This design was run with a modified .lib file in place of the original IHP SG13G2 PDK's. Gate delays, capacitances and power were changed (see the excerpt below), so these are not the results of the original IHP SG13G2. The PDK's .lef, .gds and wire RC files are unchanged.

$ cat src/rtl/day_of_year_decoder_if.sv
// Start/done handshake bundle for the day-of-year decoder: request fields in,
// result fields and status out.
interface day_of_year_decoder_if;
  logic       start;
  logic [8:0] dayOfYear;
  logic       leapYear;
  logic       busy;
  logic       done;
  logic       error;
  logic [3:0] month;
  logic [5:0] dayOfMonth;

  modport master (
    output start, dayOfYear, leapYear,
    input  busy, done, error, month, dayOfMonth
  );

  modport slave (
    input  start, dayOfYear, leapYear,
    output busy, done, error, month, dayOfMonth
  );
endinterface

$ cat src/rtl/day_of_year_decoder.sv
// Converts a day-of-year number into month/day-of-month by walking the month
// lengths one month per clock, subtracting each full month from the remainder.
module day_of_year_decoder (
  input  logic                  clk,
  input  logic                  reset,
  day_of_year_decoder_if.slave  bus
);

  typedef enum logic [1:0] {
    IDLE = 2'd0,
    CALC = 2'd1,
    DONE = 2'd2
  } state_t;

  state_t     state;
  state_t     state_nxt;

  logic [8:0] rem;
  logic [3:0] mon;
  logic       leap;

  logic [3:0] month_q;
  logic [5:0] day_q;
  logic       error_q;

  logic [8:0] len;
  logic [8:0] year_len;
  logic       in_range;
  logic       fits;
  logic       overrun;
  logic       busy_c;
  logic       done_c;

  function automatic logic [8:0] month_len(input logic [3:0] m, input logic lp);
    logic [8:0] l;
    case (m)
      4'd2:                    l = lp ? 9'd29 : 9'd28;
      4'd4, 4'd6, 4'd9, 4'd11: l = 9'd30;
      default:                 l = 9'd31;
    endcase
    return l;
  endfunction

  always_comb begin
    len      = month_len(mon, leap);
    year_len = 9'd365 + {8'd0, bus.leapYear};
    in_range = (bus.dayOfYear != 9'd0) && (bus.dayOfYear <= year_len);
    fits     = (rem <= len);
    // Unreachable for validated input; guards against walking past December.
    overrun  = (mon == 4'd12) && !fits;
  end

  // State register
  always_ff @(posedge clk) begin
    if (reset) begin
      state <= IDLE;
    end else begin
      state <= state_nxt;
    end
  end

  // Next-state logic
  always_comb begin
    state_nxt = state;
    case (state)
      IDLE: begin
        if (bus.start) begin
          state_nxt = in_range ? CALC : DONE;
        end
      end
      CALC: begin
        if (fits || overrun) begin
          state_nxt = DONE;
        end
      end
      DONE:    state_nxt = IDLE;
      default: state_nxt = IDLE;
    endcase
  end

  // Status outputs decoded from the state
  always_comb begin
    busy_c = 1'b0;
    done_c = 1'b0;
    case (state)
      CALC: busy_c = 1'b1;
      DONE: begin
        busy_c = 1'b1;
        done_c = 1'b1;
      end
      default: begin
        busy_c = 1'b0;
        done_c = 1'b0;
      end
    endcase
  end

  // Remainder walk and result registers; results hold until the next accepted start
  always_ff @(posedge clk) begin
    if (reset) begin
      rem     <= 9'd0;
      mon     <= 4'd0;
      leap    <= 1'b0;
      month_q <= 4'd0;
      day_q   <= 6'd0;
      error_q <= 1'b0;
    end else begin
      case (state)
        IDLE: begin
          if (bus.start) begin
            rem     <= bus.dayOfYear;
            mon     <= 4'd1;
            leap    <= bus.leapYear;
            month_q <= 4'd0;
            day_q   <= 6'd0;
            error_q <= !in_range;
          end
        end
        CALC: begin
          if (fits) begin
            month_q <= mon;
            day_q   <= rem[5:0];
          end else if (overrun) begin
            month_q <= 4'd0;
            day_q   <= 6'd0;
            error_q <= 1'b1;
          end else begin
            rem <= rem - len;
            mon <= mon + 4'd1;
          end
        end
        default: ;
      endcase
    end
  end

  assign bus.busy       = busy_c;
  assign bus.done       = done_c;
  assign bus.error      = error_q;
  assign bus.month      = month_q;
  assign bus.dayOfMonth = day_q;

endmodule

$ cat src/flat_wrapper.sv
// flat-port wrapper written by rule: the top's interface ports become plain ports
module day_of_year_decoder_flat 
  (clk, reset, bus_start, bus_dayOfYear, bus_leapYear, bus_busy, bus_done, bus_error, bus_month, bus_dayOfMonth);
  day_of_year_decoder_if bus_i ();
  input  logic clk;
  input  logic reset;
  input wire logic [$bits(bus_i.start)-1:0] bus_start;
  input wire logic [$bits(bus_i.dayOfYear)-1:0] bus_dayOfYear;
  input wire logic [$bits(bus_i.leapYear)-1:0] bus_leapYear;
  output wire logic [$bits(bus_i.busy)-1:0] bus_busy;
  output wire logic [$bits(bus_i.done)-1:0] bus_done;
  output wire logic [$bits(bus_i.error)-1:0] bus_error;
  output wire logic [$bits(bus_i.month)-1:0] bus_month;
  output wire logic [$bits(bus_i.dayOfMonth)-1:0] bus_dayOfMonth;
  assign bus_i.start = bus_start;
  assign bus_i.dayOfYear = bus_dayOfYear;
  assign bus_i.leapYear = bus_leapYear;
  assign bus_busy = bus_i.busy;
  assign bus_done = bus_i.done;
  assign bus_error = bus_i.error;
  assign bus_month = bus_i.month;
  assign bus_dayOfMonth = bus_i.dayOfMonth;
  day_of_year_decoder u_core (.clk(clk), .reset(reset), .bus(bus_i));
endmodule
$ cat config.mk
export PLATFORM = ihp-sg13g2
export DESIGN_NAME = day_of_year_decoder_flat
export DESIGN_NICKNAME = d
export VERILOG_FILES = /design/src/rtl/day_of_year_decoder_if.sv /design/src/rtl/day_of_year_decoder.sv /design/src/flat_wrapper.sv
export SDC_FILE = /design/constraint.sdc
export NUM_CORES = 1
export LEC_CHECK = 0
export BUFFER_PORTS_ARGS = -buffer_cell sg13g2_buf_2
export CAP_MARGIN = 20
export CORE_MARGIN = 20
export CORE_UTILIZATION = 45
export DETAILED_ROUTE_END_ITERATION = 8
export GPL_TIMING_DRIVEN = 0
export LIB_FILES = /design/modified/sg13g2_stdcell_typ_1p20V_25C.lib
export MAX_ROUTING_LAYER = Metal4
export PLACE_DENSITY_LB_ADDON = 0.08
export SYNTH_ARGS = -nofsm -noshare
export SYNTH_HDL_FRONTEND = slang
export SYNTH_SLANG_ARGS = --single-unit
$ cat constraint.sdc
create_clock -name clk -period 1.6 [get_ports clk]
set_input_delay 0 -clock clk [delete_from_list [all_inputs] [get_ports clk]]
set_output_delay 0 -clock clk [all_outputs]
set_load 0.02 [all_outputs]
$ cat ihp-sg13g2_excerpts/config.mk
# Excerpt of ihp-sg13g2/config.mk
# A value set with ?= is a default, which the design's own settings replace.
export DONT_USE_CELLS += \
sg13g2_lgcp_1 \
sg13g2_sighold \
sg13g2_slgcp_1 \
sg13g2_dfrbp_2
export IO_PLACER_V ?= Metal2
export IO_PLACER_H ?= Metal3
export CORE_MARGIN ?= 17.5
export PLACE_DENSITY ?= 0.65
export MIN_ROUTING_LAYER    ?= Metal2
export MAX_ROUTING_LAYER    ?= Metal5
$ cat ihp-sg13g2_excerpts/tech.lef
# Excerpt of ihp-sg13g2/lef/sg13g2_tech.lef
LAYER Metal1
  TYPE ROUTING ;
  DIRECTION HORIZONTAL ;
  PITCH 0.42 ;
  WIDTH 0.16 ;
END Metal1
LAYER Metal2
  TYPE ROUTING ;
  DIRECTION VERTICAL ;
  PITCH 0.48 ;
  WIDTH 0.20 ;
END Metal2
LAYER Metal3
  TYPE ROUTING ;
  DIRECTION HORIZONTAL ;
  PITCH 0.42 ;
  WIDTH 0.20 ;
END Metal3
LAYER Metal4
  TYPE ROUTING ;
  DIRECTION VERTICAL ;
  PITCH 0.48 ;
  WIDTH 0.20 ;
END Metal4
LAYER Metal5
  TYPE ROUTING ;
  DIRECTION HORIZONTAL ;
  PITCH 0.42 ;
  WIDTH 0.20 ;
END Metal5
# Excerpt of ihp-sg13g2/lef/sg13g2_stdcell.lef
SITE CoreSite
  CLASS CORE ;
  SIZE 0.48 BY 3.78 ;
END CoreSite
$ cat ihp-sg13g2_excerpts/setRC.tcl
# Excerpt of ihp-sg13g2/setRC.tcl
# Resistance in kohm and capacitance in pF, per um of wire. Final timing uses extracted values instead.
set_layer_rc -layer Metal2 -resistance 2.53519E-03 -capacitance 1.69121E-04
set_layer_rc -layer Metal3 -resistance 1.54329E-03 -capacitance 1.82832E-04
set_layer_rc -layer Metal4 -resistance 6.31424E-04 -capacitance 1.66454E-04
set_layer_rc -layer Metal5 -resistance 6.84051E-04 -capacitance 8.57431E-05
set_wire_rc -signal -resistance 2.07259E-03 -capacitance 1.73072E-04
set_wire_rc -clock -resistance 2.48603E-03 -capacitance 1.44812E-04
$ cat ihp-sg13g2_excerpts/modified/cells.lib
/* Modified .lib (not the original IHP SG13G2 values) */
/* An excerpt, not the whole library; the values are the modified ones that the flow read. Cells:
   for some kinds of gate, the type with the most total area after synthesis of run 1. Some cells of
   the worst setup path after synthesis of run 1 are included. Some of that path's arcs have their
   delay table, with only the index points near the path's slews and loads. Where several tables fit
   an arc's edges, the slowest sets its delay; tables that set no delay on this path are left out.
   The other tables are samples, cut to their first index points. Other cells, attributes and tables
   are omitted. */
/* /design/modified/sg13g2_stdcell_typ_1p20V_25C.lib (modified) */
library (sg13g2_stdcell_typ_1p20V_25C) {
  delay_model : table_lookup;
  capacitive_load_unit (1,pf);
  leakage_power_unit : "1pW";
  time_unit : "1ns";
  voltage_unit : "1V";
  nom_voltage : 1.2;
  power_lut_template (POWER_7x7ds1) {
    variable_1 : input_transition_time;
    variable_2 : total_output_net_capacitance;
  }
  lu_table_template (TIMING_DELAY_7x7ds1) {
    variable_1 : input_net_transition;
    variable_2 : total_output_net_capacitance;
  }
  power_lut_template (passive_POWER_7x1ds1) {
    variable_1 : input_transition_time;
  }
  cell (sg13g2_a21oi_1) {
    area : 9.072;
    cell_leakage_power : 168.281;
    pin (Y) {
      direction : "output";
      function : "!((A1*A2)+B1)";
    }
    pin (A1) {
      direction : "input";
      capacitance : 0.00313448;
    }
    pin (A2) {
      direction : "input";
      capacitance : 0.00317147;
    }
    pin (B1) {
      direction : "input";
      capacitance : 0.00299342;
    }
  }
  cell (sg13g2_a221oi_1) {
    area : 14.5152;
    pin (Y) {
      direction : "output";
      function : "!((A1*A2)+(B1*B2)+C1)";
      timing () {
        related_pin : "A2";
        timing_sense : negative_unate;
        timing_type : combinational;
        when : "(A1 * !B1 * !B2 * !C1)";
        cell_fall (TIMING_DELAY_7x7ds1) {
          index_1 ("0.174, 0.3294");
          index_2 ("0.001, 0.0234");
          values ( \
            "0.110953, 0.223814", \
            "0.146278, 0.279422" \
          );
        }
      }
    }
    pin (A1) {
      direction : "input";
      capacitance : 0.00308521;
    }
    pin (A2) {
      direction : "input";
      capacitance : 0.00312257;
    }
    pin (B1) {
      direction : "input";
      capacitance : 0.00304151;
    }
    pin (B2) {
      direction : "input";
      capacitance : 0.00314141;
    }
    pin (C1) {
      direction : "input";
      capacitance : 0.00297014;
    }
  }
  cell (sg13g2_and2_1) {
    area : 9.072;
    cell_leakage_power : 176.141;
    pin (X) {
      direction : "output";
      function : "(A*B)";
      timing () {
        related_pin : "A";
        timing_sense : positive_unate;
        timing_type : combinational;
        cell_rise (TIMING_DELAY_7x7ds1) {
          index_1 ("0.0186, 0.0966");
          index_2 ("0.001, 0.0234, 0.039");
          values ( \
            "0.0470712, 0.0959082, 0.126937", \
            "0.0699259, 0.119454, 0.150429" \
          );
        }
      }
    }
    pin (A) {
      direction : "input";
      capacitance : 0.00226288;
    }
    pin (B) {
      direction : "input";
      capacitance : 0.00225715;
    }
  }
  cell (sg13g2_buf_1) {
    area : 7.2576;
    cell_leakage_power : 237.182;
    pin (X) {
      direction : "output";
      function : "A";
    }
    pin (A) {
      direction : "input";
      capacitance : 0.00194652;
    }
  }
  cell (sg13g2_buf_16) {
    area : 45.36;
    pin (X) {
      direction : "output";
      function : "A";
      timing () {
        related_pin : "A";
        timing_sense : positive_unate;
        timing_type : combinational;
        cell_fall (TIMING_DELAY_7x7ds1) {
          index_1 ("0.0186, 0.0966");
          index_2 ("0.001, 0.3744, 0.624");
          values ( \
            "0.0397674, 0.0816228, 0.104147", \
            "0.0630989, 0.105769, 0.128238" \
          );
        }
      }
    }
    pin (A) {
      direction : "input";
      capacitance : 0.0146629;
    }
  }
  cell (sg13g2_dfrbpq_1) {
    area : 48.9888;
    cell_leakage_power : 587.093;
    pin (Q) {
      direction : "output";
      function : "IQ";
      timing () {
        related_pin : "CLK";
        timing_sense : non_unate;
        timing_type : rising_edge;
        cell_fall (TIMING_DELAY_7x7ds1) {
          index_1 ("0.0186, 0.0966");
          index_2 ("0.001, 0.0234, 0.039");
          values ( \
            "0.155828, 0.211209, 0.246168", \
            "0.193813, 0.249322, 0.284419" \
          );
        }
      }
    }
    pin (CLK) {
      direction : "input";
      capacitance : 0.0025758;
      internal_power () {
        rise_power (passive_POWER_7x1ds1) {
          index_1 ("0.0186, 0.0966");
          values ( \
            "0.0140294, 0.0135388" \
          );
        }
      }
    }
    pin (D) {
      direction : "input";
      capacitance : 0.00132025;
    }
    pin (RESET_B) {
      direction : "input";
      capacitance : 0.00473059;
    }
    ff (IQ,IQN) {
      clear : "RESET_B'";
      clocked_on : "CLK";
      next_state : "D";
    }
  }
  cell (sg13g2_inv_1) {
    area : 5.4432;
    cell_leakage_power : 83.1642;
    pin (Y) {
      direction : "output";
      function : "!(A)";
      timing () {
        related_pin : "A";
        timing_sense : negative_unate;
        timing_type : combinational;
        cell_rise (TIMING_DELAY_7x7ds1) {
          index_1 ("0.0186, 0.0966, 0.174");
          index_2 ("0.001, 0.0234");
          values ( \
            "0.0224155, 0.0925376", \
            "0.0434184, 0.138843", \
            "0.0539106, 0.175523" \
          );
        }
      }
    }
    pin (A) {
      direction : "input";
      capacitance : 0.00275275;
    }
  }
  cell (sg13g2_mux2_1) {
    area : 18.144;
    cell_leakage_power : 534.556;
    pin (X) {
      direction : "output";
      function : "(!S*A0)+(S*A1)";
      timing () {
        related_pin : "A0";
        timing_sense : positive_unate;
        timing_type : combinational;
        cell_rise (TIMING_DELAY_7x7ds1) {
          index_1 ("0.0186, 0.0966, 0.174");
          index_2 ("0.001, 0.0234, 0.039");
          values ( \
            "0.0832059, 0.157582, 0.204333", \
            "0.120608, 0.195335, 0.242187", \
            "0.14606, 0.221728, 0.26873" \
          );
        }
      }
    }
    pin (A0) {
      direction : "input";
      capacitance : 0.00244688;
    }
    pin (A1) {
      direction : "input";
      capacitance : 0.00253846;
    }
    pin (S) {
      direction : "input";
      capacitance : 0.00444427;
    }
  }
  cell (sg13g2_nand2_1) {
    area : 7.2576;
    cell_leakage_power : 118.619;
    pin (Y) {
      direction : "output";
      function : "!(A*B)";
      timing () {
        related_pin : "B";
        timing_sense : negative_unate;
        timing_type : combinational;
        cell_fall (TIMING_DELAY_7x7ds1) {
          index_1 ("0.174, 0.3294");
          index_2 ("0.001, 0.0234");
          values ( \
            "0.0724918, 0.192432", \
            "0.0904864, 0.242634" \
          );
        }
      }
      internal_power () {
        related_pin : "B";
        rise_power (POWER_7x7ds1) {
          index_1 ("0.0186, 0.0966");
          index_2 ("0.001, 0.0234, 0.039");
          values ( \
            "0.00201406, 0.00216639, 0.00214091", \
            "0.00185655, 0.00202584, 0.0020312" \
          );
        }
      }
    }
    pin (A) {
      direction : "input";
      capacitance : 0.00222217;
    }
    pin (B) {
      direction : "input";
      capacitance : 0.00229315;
    }
  }
  cell (sg13g2_nor2_1) {
    area : 7.2576;
    cell_leakage_power : 199.016;
    pin (Y) {
      direction : "output";
      function : "!(A+B)";
    }
    pin (A) {
      direction : "input";
      capacitance : 0.00261498;
    }
    pin (B) {
      direction : "input";
      capacitance : 0.00251039;
    }
  }
  cell (sg13g2_nor2_2) {
    area : 10.8864;
    pin (Y) {
      direction : "output";
      function : "!(A+B)";
      timing () {
        related_pin : "A";
        timing_sense : negative_unate;
        timing_type : combinational;
        cell_rise (TIMING_DELAY_7x7ds1) {
          index_1 ("0.0186, 0.0966");
          index_2 ("0.001, 0.0234");
          values ( \
            "0.0433341, 0.116823", \
            "0.0690009, 0.150588" \
          );
        }
      }
    }
    pin (A) {
      direction : "input";
      capacitance : 0.00499086;
    }
    pin (B) {
      direction : "input";
      capacitance : 0.00481972;
    }
  }
  cell (sg13g2_o21ai_1) {
    area : 9.072;
    cell_leakage_power : 219.087;
    pin (Y) {
      direction : "output";
      function : "!((A1+A2)*B1)";
      timing () {
        related_pin : "B1";
        timing_sense : negative_unate;
        timing_type : combinational;
        when : "(!A1 * A2)";
        cell_rise (TIMING_DELAY_7x7ds1) {
          index_1 ("0.0186, 0.0966");
          index_2 ("0.001, 0.0234, 0.039");
          values ( \
            "0.0298809, 0.118404, 0.178012", \
            "0.0569909, 0.167872, 0.228776" \
          );
        }
      }
      internal_power () {
        related_pin : "B1";
        rise_power (POWER_7x7ds1) {
          index_1 ("0.0186, 0.0966");
          index_2 ("0.001, 0.0234, 0.039");
          values ( \
            "0.00165709, 0.00215961, 0.00215215", \
            "0.00150703, 0.00192866, 0.00196679" \
          );
        }
      }
    }
    pin (A1) {
      direction : "input";
      capacitance : 0.00259609;
    }
    pin (A2) {
      direction : "input";
      capacitance : 0.00257226;
    }
    pin (B1) {
      direction : "input";
      capacitance : 0.00247142;
    }
  }
  cell (sg13g2_or2_1) {
    area : 9.072;
    cell_leakage_power : 142.47;
    pin (X) {
      direction : "output";
      function : "(A+B)";
      timing () {
        related_pin : "A";
        timing_sense : positive_unate;
        timing_type : combinational;
        cell_rise (TIMING_DELAY_7x7ds1) {
          index_1 ("0.0186, 0.0966, 0.174");
          index_2 ("0.001, 0.0234, 0.039");
          values ( \
            "0.043966, 0.095426, 0.129304", \
            "0.0729537, 0.124822, 0.158741", \
            "0.0916477, 0.144194, 0.178081" \
          );
        }
      }
    }
    pin (A) {
      direction : "input";
      capacitance : 0.00192563;
    }
    pin (B) {
      direction : "input";
      capacitance : 0.00179175;
    }
  }
  cell (sg13g2_tiehi) {
    area : 7.2576;
    cell_leakage_power : 85.3572;
    pin (L_HI) {
      direction : "output";
      function : "1";
    }
  }
  cell (sg13g2_xnor2_1) {
    area : 14.5152;
    cell_leakage_power : 438.226;
    pin (Y) {
      direction : "output";
      function : "!(A^B)";
      timing () {
        related_pin : "A";
        timing_sense : non_unate;
        timing_type : combinational;
        cell_rise (TIMING_DELAY_7x7ds1) {
          index_1 ("0.0186, 0.0966, 0.174");
          index_2 ("0.001, 0.0234");
          values ( \
            "0.0614676, 0.210649", \
            "0.0925897, 0.246999", \
            "0.111923, 0.278395" \
          );
        }
      }
    }
    pin (A) {
      direction : "input";
      capacitance : 0.00505961;
    }
    pin (B) {
      direction : "input";
      capacitance : 0.00457948;
    }
  }
}
(results with the modified .lib)
== Use of the excerpt's cells after synthesis of run 1 ==
Instances and area
  dfrbpq_1: number 26, total area 1273.7 sq um
  nand2_1: number 26, total area 188.7 sq um
  o21ai_1: number 20, total area 181.4 sq um
  a21oi_1: number 17, total area 154.2 sq um
  a221oi_1: number 9, total area 130.6 sq um
  nor2_1: number 17, total area 123.4 sq um
  and2_1: number 10, total area 90.7 sq um
  or2_1: number 7, total area 63.5 sq um
  buf_1: number 8, total area 58.1 sq um
  mux2_1: number 3, total area 54.4 sq um
  buf_16: number 1, total area 45.4 sq um
  inv_1: number 8, total area 43.5 sq um
  xnor2_1: number 1, total area 14.5 sq um
  nor2_2: number 1, total area 10.9 sq um
  tiehi: number 1, total area 7.3 sq um
  other types (17): number 62, total area 683.8 sq um
  all cells: number 217, total area 3124.2 sq um

== Worst setup path after synthesis of run 1, arc by arc ==
Ideal clock, no wire load.
Launch
  kind: register to register
  clock arrival at the launching flip-flop: 0.0000 ns
Arcs
  dfrbpq_1: timing arc CLK -> Q, edges rise -> fall, input transition 0.0000 ns, fanout 1, output load 0.0144 pF, arc delay 0.1799 ns
  buf_16: timing arc A -> X, edges fall -> fall, input transition 0.0535 ns, fanout 10, output load 0.0280 pF, arc delay 0.0533 ns
  nor2_2: timing arc A -> Y, edges fall -> rise, input transition 0.0141 ns, fanout 8, output load 0.0206 pF, arc delay 0.1058 ns
  o21ai_1: timing arc B1 -> Y, edges rise -> fall, input transition 0.1172 ns, fanout 3, output load 0.0076 pF, arc delay 0.1018 ns
  a221oi_1: timing arc A1 -> Y, edges fall -> rise, input transition 0.0814 ns, fanout 4, output load 0.0118 pF, arc delay 0.2250 ns
  a221oi_1: timing arc A2 -> Y, edges rise -> fall, input transition 0.2126 ns, fanout 2, output load 0.0070 pF, arc delay 0.1515 ns
  nor4_2: timing arc D -> Y, edges fall -> rise, input transition 0.1086 ns, fanout 9, output load 0.0215 pF, arc delay 0.2360 ns
  nand2_1: timing arc B -> Y, edges rise -> fall, input transition 0.2675 ns, fanout 1, output load 0.0024 pF, arc delay 0.0920 ns
  o21ai_1: timing arc B1 -> Y, edges fall -> rise, input transition 0.0557 ns, fanout 1, output load 0.0013 pF, arc delay 0.0442 ns
At the end point
  data arrival time: 1.1894 ns
  required time: 1.4690 ns
  path slack: 0.2795 ns

(results with the modified .lib)
==> results_dict.tcl, run 1 <==
set metrics [dict create \
    yosys.area.top_type "dfrbpq_1" \
    hold_path.class "in2reg" \
    cts_buffer_depth 2 \
    detail-route-antenna-nets 0 \
    hold_viol 0 \
    cts_tree "done" \
    ir_drop_mv 4.994 \
    synth_seq_area_share_pct 40.77 \
    syn_inst 217 \
    root_buffer "buf_4" \
    clock_sinks 26 \
    r2r_slack_ns 0.14 \
    fmax_mhz 687.2 \
    die_area_um2 15210 \
    io_buffers 23 \
    start_util_pct 47.40 \
    numCtsBuffers 5 \
    startpoint_type "flop" \
    final_area_um2 3787 \
    grt_pass1_wl_um 10820 \
    worstHoldStart "bus_leapYear" \
    slew-limit-headroom_pct 88.81 \
    grt_use_total_pct 8.614 \
    outcome "complete, no violations" \
    synth-seq-cells 26 \
    grt-ovfl-total 0 \
    vias 1734 \
    hold_end "u_core.leap" \
    period_needed_ns 1.455 \
    crit_type "reg2reg" \
    first_iter_violations 100 \
    diodes 0 \
    grt_max_degree 9 \
    rr_worst_depth 9 \
    synthTopCellsByArea "dfrbpq_1 41%, nand2_1 6.0%, o21ai_1 5.8%" \
    final_core_util_pct 57.45 \
    cts_hold_buf 0 \
    drc 0 \
    layout.nets 308 \
    drive_above_1_share_pct 15.25 \
    chipWidth_um 123.3 \
    min_path_cells 3 \
    antenna_found_initial 0 \
    cp_max_fo 8 \
    crit_required_ns 1.59 \
    clk_latency_ns 0.12 \
    design.core.area_um2 6592 \
    nFillCells 397 \
    area_delta_synth_final_pct 21.20 \
    dp_hpwl_um 5257 \
    r2r-end "u_core.rem[7]" \
    clkTransAtPathRegs_ns 0.03 \
    syn_avg_cell_area_um2 14.40 \
    io_pins 26 \
    wl_metal3_um 2969 \
    finalMaxSlewViolations 0 \
    tns_ns 0 \
    finClkSkew_ns 0.005301 \
    yosysTopAreaCellShare_pct 40.77 \
    grt_pass1_vias 1837 \
    p_per_area_nw_per_um2 481.1 \
    die_y_um 123.3 \
    yosysWarnings 1 \
    synth_cell_types 32 \
    setup_ws_ns 0.1448 \
    netlist_area_um2 3124 \
    tightest_slew_ns 0.2805 \
    setup_viol 0 \
    row_count 21 \
    drtPass1Iterations 4 \
    via_per_inst 5.878 \
    wl_per_cell_um 22.71 \
    dp_slack_ns -0.2510 \
    wl_metal2_um 3327 \
    n_tap_cell 0 \
    r2r-start "u_core.rem[5]" \
    arrival_ns 1.45 \
    cap_violations 0 \
    end_kind "flop" \
    metal4_wirelength_um 403 \
    placed_area_um2 3594 \
    period_share_pct 90.95 \
    leakage_nw 282.1 \
    routed_wl_um 6700 \
    fanout_violations 0 \
    ctsHtreeMaxLevel 2 \
    gp_congestion 0.6132 \
]
[flip-flops by register name, indices dropped and copies added (netlist names)]
signal	flops
u_core.bus.dayOfMonth	5
u_core.bus.error	1
u_core.state	2
u_core.bus.month	4
u_core.mon	4
u_core.leap	1
u_core.rem	9
[worst max-delay path, cell delays in order, from the launching register on]
cell	delay, ns
dfrbpq_1	0.21
nor3_1	0.27
nand2_2	0.19
a221oi_1	0.13
a22oi_1	0.11
nand2_2	0.08
buf_1	0.07
buf_1	0.10
o21ai_1	0.10
a21oi_1	0.08
[per-layer routing]
metal	vias to the layer above	GRT usage (%)	part of all wire (%)
Metal4	0	0.4305	6.0
Metal2	773	15.44	50
Metal5	-	-	0
Metal1	913	-	-
Metal3	48	9.632	44
[worst max-delay path by stage]
stage | from | end | slack, ns | cells after the start
after floorplan | u_core.mon[0] | u_core.bus.dayOfMonth[0] | 0.28 | 8
after global placement | u_core.mon[1] | u_core.bus.dayOfMonth[4] | -0.12 | 7
after detailed placement | u_core.mon[0] | u_core.bus.dayOfMonth[2] | -0.25 | 10
after CTS | u_core.mon[0] | u_core.rem[5] | 0.01 | 11
after global routing | u_core.mon[1] | u_core.rem[5] | -0.03 | 11
final | u_core.rem[5] | u_core.rem[7] | 0.14 | 9
[cells in the final DEF, fill, tap and decap left out, types with 5 or more instances in the layout]
| master | Yosys | layout |
|---|---|---|
| a21oi_1 | 17 | 17 |
| a221oi_1 | 9 | 9 |
| a22oi_1 | 5 | 5 |
| and2_1 | 10 | 10 |
| buf_1 | 8 | 25 |
| buf_2 | 0 | 29 |
| buf_4 | 0 | 5 |
| dfrbpq_1 | 26 | 26 |
| inv_1 | 8 | 10 |
| nand2_1 | 26 | 25 |
| nand2b_1 | 14 | 14 |
| nor2_1 | 17 | 17 |
| nor2b_1 | 9 | 7 |
| o21ai_1 | 20 | 20 |
| or2_1 | 7 | 7 |
| tiehi | 1 | 26 |
[cell usage after synthesis (all sizes together)]
cell     n
and3     3
nor2b    9
and4     4
mux2     3
or2      7
a21o     4
a221oi   9
tielo    1
or4      1
nand2   27
nor4     4
inv      8
nor3     5
nor2    18
buf      9
xnor2    1
dfrbpq  26
tiehi    1
and2    10
nand3b   4
o21ai   20
nand3    3
nand4    3
a21oi   18
a22oi    5
nand2b  14
[where the power goes]
group | switching [W] | internal [W]
registers | 0.0000257 | 0.00119
logic | 0.000171 | 0.000140
clock network | 0.000137 | 0.000157
total | 0.000334 | 0.00149
[final cells by class]
type / instances / area [um^2] / share of cell area, %
buffer: 9 / 103.4 / 2.731
clock buffer: 5 / 72.58 / 1.917
clock inverter: 2 / 10.89 / 0.2875
inverter: 8 / 43.55 / 1.150
multi-input combinational: 172 / 1700 / 44.90
sequential: 26 / 1274 / 33.64
tie: 27 / 196.0 / 5.175
timing repair buffer: 46 / 386.5 / 10.21
[through the flow]
step                      hold WS [ns]  total power (W)  std cells
final                          0.03645         0.001822        295
after detailed placement        0.1584         0.001517        276
after floorplan                 0.1036         0.001419        242
after global routing           0.03553         0.001894        295
after CTS                      0.03088         0.001822        288
after global placement          0.1570         0.001499        265
[logic make-up after synthesis]
family / synth area share (%)
simple gates: 33.10
compound gates: 18.75
flops: 40.77
buf+inv: 4.704
mux: 1.742
other cells: 0.4646
xor+xnor: 0.4646
[repair_timing]
item                                    CTS  global route
gates resized for setup                   0             6
pin swaps                                 3             8
endpoints found under the hold margin     0             0
endpoints found under the setup margin   22            21
cloned                                    0             0
setup buffers                             5             7
Note: power is estimated with default switching activity, not from simulation.
==> run 2, diff against run 1 <==
--- a/config.mk
+++ b/config.mk
@@ -5,15 +5,17 @@
 export SDC_FILE = /design/constraint.sdc
 export NUM_CORES = 1
 export LEC_CHECK = 0
+export ABC_AREA = 1
 export BUFFER_PORTS_ARGS = -buffer_cell sg13g2_buf_2
 export CAP_MARGIN = 20
 export CORE_MARGIN = 20
 export CORE_UTILIZATION = 45
+export CTS_BUF_LIST = sg13g2_buf_4
 export DETAILED_ROUTE_END_ITERATION = 8
 export GPL_TIMING_DRIVEN = 0
 export LIB_FILES = /design/modified/sg13g2_stdcell_typ_1p20V_25C.lib
 export MAX_ROUTING_LAYER = Metal4
-export PLACE_DENSITY_LB_ADDON = 0.08
+export PLACE_DENSITY_LB_ADDON = 0.05
 export SYNTH_ARGS = -nofsm -noshare
 export SYNTH_HDL_FRONTEND = slang
 export SYNTH_SLANG_ARGS = --single-unit
(results with the modified .lib)
==> results_dict.tcl, run 2 <==
set metrics [dict create \
    tightest_slew_ns 0.3698 \
    cpLargestDelayFamily "simple AND/OR/NAND/NOR gates" \
    drc 0 \
    period_share_pct 90.85 \
    path_cells "inv_4 -> nand2_2 -> inv_2 -> nand3_1 -> nand2_2 -> nand2_2 -> nand2_2 -> nand2_2 -> nand3_1 -> buf_2 -> nand3_1 -> nand4_1 -> buf_2 -> nand2_2 -> buf_4 -> buf_1 -> nand2_1 -> and3_1" \
    via_per_inst 5.313 \
    numCtsBuffers 5 \
    synthTopCellsByArea "dfrbpq_1 42%, nand2_1 14%, nand3_1 6.6%" \
    clk_latency_ns 0.12 \
    layout.nets 310 \
    slew-limit-headroom_pct 85.25 \
    hold_viol 0 \
    nFillCells 350 \
    grt_use_total_pct 8.236 \
    clock_sinks 26 \
    die_area_um2 14830 \
    multi_input_area_um2 1493 \
    leakage_nw 262.2 \
    largest_reg_flops 9 \
    dp_slack_ns 0.1362 \
    design.core.area_um2 6169 \
    detail-route-antenna-nets 0 \
    finClkSkew_ns 0.002754 \
    ctsHtreeMaxLevel 2 \
    syn_avg_cell_area_um2 13.08 \
    placed_area_um2 3466 \
    r2r-end "u_core.rem[8]" \
    regMostFlops "u_core.rem" \
    grt_setup_unrepaired "no" \
    die_y_um 121.8 \
    outcome "complete, no violations" \
    grt_pass1_wl_um 9604 \
    end_kind "flop" \
    routed_wl_um 6051 \
    min_path_cells 3 \
    io_pins 26 \
    final_area_um2 3585 \
    clkTransAtPathRegs_ns 0.03 \
    yosysTopAreaCellShare_pct 42.34 \
    netlist_area_um2 3008 \
    p_per_area_nw_per_um2 510.3 \
    worstHoldStart "bus_leapYear" \
    finalMaxSlewViolations 0 \
    cp_slowest_cell "dfrbpq_2" \
    hold_end "u_core.leap" \
    holdWs_ns 0.03828 \
    cp_slowest_stage_delay_ns 0.21 \
    start_util_pct 48.76 \
    rr_worst_depth 18 \
    period_needed_ns 1.454 \
    r2r_slack_ns 0.15 \
    synth_commonest_cells "59 x nand2_1, 26 x dfrbpq_1, 22 x nand3_1, 21 x inv_1, 19 x a21oi_1" \
    post-synth-top-count-cell "nand2_1" \
    final_cell_mix "59 x nand2_1, 29 x buf_2, 26 x tiehi" \
    startpoint_type "flop" \
    crit_top_cell "nand2_2" \
    crit_required_ns 1.60 \
    critPathBufInv 6 \
    setup_viol 0 \
    drive_above_1_share_pct 16.16 \
    ir_drop_mv 8.531 \
    vias 1578 \
    n_tap_cell 0 \
    fmax_mhz 687.9 \
    cp_max_fo 8 \
    area_delta_synth_final_pct 19.18 \
    r2r-start "u_core.mon[0]" \
    arrival_ns 1.46 \
    io_buffers 24 \
    grt_max_degree 9 \
    wl_per_cell_um 20.37 \
    seq_area_um2 1277 \
    root_buffer "buf_4" \
    syn_inst 230 \
    chipWidth_um 121.8 \
    setup_ws_ns 0.1463 \
    fanout_violations 0 \
    synth_top_flop_cell "dfrbpq_1" \
    grt_pass1_vias 1592 \
    cts_buffer_depth 2 \
    synth_cell_types 27 \
    gp_congestion 0.6083 \
    synth_seq_area_share_pct 42.34 \
    first_iter_violations 93 \
    cts_tree "done" \
    cap_violations 0 \
    diodes 0 \
    crit_type "reg2reg" \
    row_count 20 \
    drtPass1Iterations 4 \
    dp_hpwl_um 4777 \
    tns_ns 0 \
    yosys.area.top_type "dfrbpq_1" \
    antenna_found_initial 0 \
    synth-seq-cells 26 \
    yosysWarnings 1 \
    final_common_cell "nand2_1" \
    hold_path.class "in2reg" \
    power_w 0.001829 \
    grt-ovfl-total 0 \
]
-- run 2: changes by cell type in the layout (fill, tap and decap cells not counted), moves of 5 or more --
cell,previous run,this run
a221oi_1,9,0
and3_1,3,12
buf_1,25,15
inv_1,10,23
nand2_1,25,59
nand2_2,2,7
nand2b_1,14,3
nand3_1,3,22
nor2_1,17,11
o21ai_1,20,4
or2_1,7,0
-- run 2: cells by family (layout without fill, tap and decap cells) --
group                     after synthesis  count (layout)  synth area share [%]
buffers and inverters                  34              76                 7.539
AOI/OAI and AO/OA                      26              26                 8.141
and+or+nand+nor                       140             140                 40.53
other                                   2              27                0.4825
xor gates and xnor gates                2               2                0.9650
DFF                                    26              26                 42.34
-- run 2: cell type report --
type                    count  share of cell area (%)
plain buffers              11                   2.632
clock buffers               5                   2.024
clock inverters             2                  0.3036
inverters                  23                   3.694
multi-input cells         168                   41.65
flip-flops and latches     26                   35.63
tie cells                  27                   5.466
repair buffers             35                   8.603
-- run 2: repair_timing --
| item | CTS | global route |
|---|---|---|
| resized for setup | 0 | 3 |
| setup endpoints to repair | 0 | 16 |
| setup buffers | 0 | 2 |
| hold buffers | 1 | 0 |
| endpoints found under the hold margin | 1 | 0 |
-- run 2: through the flow --
| step | instances | util [%] |
|---|---|---|
| 6_report | 297 | 58.12 |
| 5_1_grt | 297 | 58.12 |
| 4_1_cts | 295 | 57.79 |
| 3_5_place_dp | 287 | 56.18 |
| 3_3_place_gp | 279 | 55.24 |
| 2_1_floorplan | 255 | - |
-- run 2: worst max-delay path by stage --
stage,to,startpoint,depth (start not counted),slack [ns]
6_report,u_core.rem[8],u_core.mon[0],18,0.15
5_1_grt,u_core.rem[5],u_core.mon[2],18,0.01
4_1_cts,u_core.rem[8],u_core.mon[0],18,0.11
3_5_place_dp,u_core.rem[8],u_core.mon[0],18,0.14
3_3_place_gp,u_core.bus.dayOfMonth[3],u_core.mon[0],16,0.18
2_1_floorplan,u_core.rem[8],u_core.mon[0],17,0.42
-- run 2: per-layer routing --
| metal | global-route usage [%] | up-vias | wire (um) |
|---|---|---|---|
| Metal5 | - | - | 0 |
| Metal4 | 0.2277 | 0 | 204 |
| Metal3 | 9.610 | 27 | 2691 |
| Metal2 | 14.44 | 679 | 3155 |
| Metal1 | - | 872 | - |
-- run 2: power by group --
part	internal, W	total [W]	switching [W]
Clock	0.000157	0.000289	0.000132
Sequential	0.00121	0.00123	0.0000245
Combinational	0.000131	0.000307	0.000176
-- run 2: worst reg2reg max path, delay by kind of cell, from the launching register on --
| kind | cells | stage delay (ns) |
|---|---|---|
| DFF | 1 | 0.21 |
| and+or+nand+nor | 12 | 0.77 |
| buffers and inverters | 6 | 0.37 |
==> run 3, diff against run 2 <==
--- a/config.mk
+++ b/config.mk
@@ -10,12 +10,13 @@
 export CAP_MARGIN = 20
 export CORE_MARGIN = 20
 export CORE_UTILIZATION = 45
-export CTS_BUF_LIST = sg13g2_buf_4
+export CTS_BUF_LIST = sg13g2_buf_16
 export DETAILED_ROUTE_END_ITERATION = 8
 export GPL_TIMING_DRIVEN = 0
 export LIB_FILES = /design/modified/sg13g2_stdcell_typ_1p20V_25C.lib
 export MAX_ROUTING_LAYER = Metal4
 export PLACE_DENSITY_LB_ADDON = 0.05
+export SKIP_LAST_GASP = 1
 export SYNTH_ARGS = -nofsm -noshare
 export SYNTH_HDL_FRONTEND = slang
 export SYNTH_SLANG_ARGS = --single-unit
(results with the modified .lib)
==> results_dict.tcl, run 3 (synthesized netlist as in run 2, its figures left out) <==
set metrics [dict create \
    outcome "complete, no violations" \
    path_cells "inv_4 -> nand2_2 -> inv_2 -> nand3_1 -> nand2_2 -> nand2_2 -> nand2_2 -> nand2_2 -> nand3_1 -> buf_2 -> nand3_1 -> nand4_1 -> buf_2 -> nand2_2 -> buf_4 -> buf_1 -> nand2_1 -> and3_1" \
    root_buffer "buf_16" \
    startpoint_type "flop" \
    tns_ns 0 \
    final_cell_mix "59 x nand2_1, 29 x buf_2, 26 x tiehi" \
    setup_viol 0 \
    worstHoldStart "reset" \
    hold_path.class "in2reg" \
    dp_cells 287 \
    layout.cells.non_filler 294 \
    r2r_slack_ns 0.13 \
    ctsHtreeMaxLevel 2 \
    crit_type "reg2reg" \
    cts_tree "done" \
    vias 1592 \
    n_tap_cell 0 \
    grt.busiest_layer "Metal2" \
    fmax_mhz 678.9 \
    io_buffers 24 \
    multi_input_area_um2 1493 \
    grt_setup_unrepaired "no" \
    area_delta_synth_final_pct 23.28 \
    first_iter_violations 81 \
    antenna_found_initial 0 \
    via_per_inst 5.415 \
    clkTransAtPathRegs_ns 0.01 \
    grt_use_metal4_pct 0.2277 \
    slew-limit-headroom_pct 85.96 \
    gp_congestion 0.6083 \
    r2r-start "u_core.mon[0]" \
    swShare_pct 16.09 \
    seq_area_um2 1276 \
    clock_sinks 26 \
    finClkSkew_ns 0.0006412 \
    period_needed_ns 1.473 \
    critPathBufInv 6 \
    nFillCells 336 \
    gr-usage-metal3_pct 9.536 \
    diodes 0 \
    die_area_um2 14830 \
    fanout_violations 0 \
    wl_per_cell_um 20.58 \
    grt_pass1_wl_um 9626 \
    crit_top_cell "nand2_2" \
    min_path_cells 2 \
    crit_required_ns 1.56 \
    dp_slack_ns 0.1362 \
    grt-ovfl-total 0 \
    power.internal_w 0.001942 \
    metal2_usage_pct 14.70 \
    detail-route-antenna-nets 0 \
    final_area_um2 3709 \
    cp_max_fo 8 \
    io_pins 26 \
    cts_hold_buf 0 \
    hold_end "u_core.state[1]" \
    tightest_slew_ns 0.3521 \
    regMostFlops "u_core.rem" \
    placed_area_um2 3466 \
    cap_violations 0 \
    start_util_pct 48.76 \
    post_cts_resized 0 \
    drc 0 \
    row_count 20 \
    cts_buffer_depth 2 \
    holdWs_ns 0.02897 \
    die_y_um 121.8 \
    rr_worst_depth 18 \
    end_kind "flop" \
    leakage_nw 262.8 \
    period_share_pct 92.06 \
    power_frac_clock_pct 33.6 \
    routed_wl_um 6051 \
    hold_viol 0 \
    grt_pass1_vias 1591 \
    ir_drop_mv 6.515 \
    postCtsSetupRepairBufs 0 \
    drive_above_1_share_pct 16.33 \
    numCtsBuffers 5 \
    grt_max_degree 9 \
    seqPwrFrac_pct 53.4 \
    largest_reg_flops 9 \
    drtPass1Iterations 4 \
    grt_use_total_pct 8.285 \
    cp_slowest_stage_delay_ns 0.20 \
    r2r-end "u_core.rem[8]" \
    final_common_cell "nand2_1" \
    finalMaxSlewViolations 0 \
    combPwrFrac_pct 13.0 \
    design.core.area_um2 6169 \
    chipWidth_um 121.8 \
    layout.nets 307 \
    dp_hpwl_um 4777 \
    setup_ws_ns 0.1271 \
    cp_slowest_cell "dfrbpq_2" \
    arrival_ns 1.44 \
    p_switching_w 0.0003726 \
    clk_latency_ns 0.08 \
    p_per_area_nw_per_um2 624.2 \
    cpLargestDelayFamily "simple AND/OR/NAND/NOR gates" \
]
-- run 3: worst max-delay path by stage --
stage,end,from,cells after the start,slack (ns)
final,u_core.rem[8],u_core.mon[0],18,0.13
after global routing,u_core.rem[5],u_core.mon[2],18,0.007
after CTS,u_core.rem[8],u_core.mon[0],18,0.12
after detailed placement,u_core.rem[8],u_core.mon[0],18,0.14
after global placement,u_core.bus.dayOfMonth[3],u_core.mon[0],16,0.18
after floorplan,u_core.rem[8],u_core.mon[0],17,0.42
-- run 3: power by group through the flow --
stage               Sequential, W  Combinational (W)  Clock (W)
finish                    0.00124           0.000300   0.000778
detailed placement        0.00124           0.000293          0
CTS                       0.00124           0.000295   0.000798
floorplan                 0.00124           0.000199          0
global route              0.00124           0.000337   0.000818
global placement          0.00124           0.000280          0
-- run 3: cell type report --
cell class                      instances  share of cell area [%]
Buffer                                 11                   2.544
Clock inverter                          2                  0.2935
Inverter                               23                   3.620
Timing Repair Buffer                   32                   7.485
Multi-Input combinational cell        168                   40.26
Tie cell                               27                   5.284
Clock buffer                            5                   6.115
Sequential cell                        26                   34.39
-- run 3: metal layers --
metal / wire (um) / vias to the layer above / share of wire [%]
Metal2: 3269 / 706 / 54
Metal1: - / 868 / -
Metal4: 117 / 0 / 1.9
Metal3: 2665 / 18 / 44
Metal5: 0 / - / 0
-- run 3: stage by stage --
stage	util [%]	power [W]
after floorplan	-	0.001434
after global placement	55.24	0.001519
after detailed placement	56.18	0.001534
after CTS	60.03	0.002329
after global routing	60.12	0.002397
final	60.12	0.002315
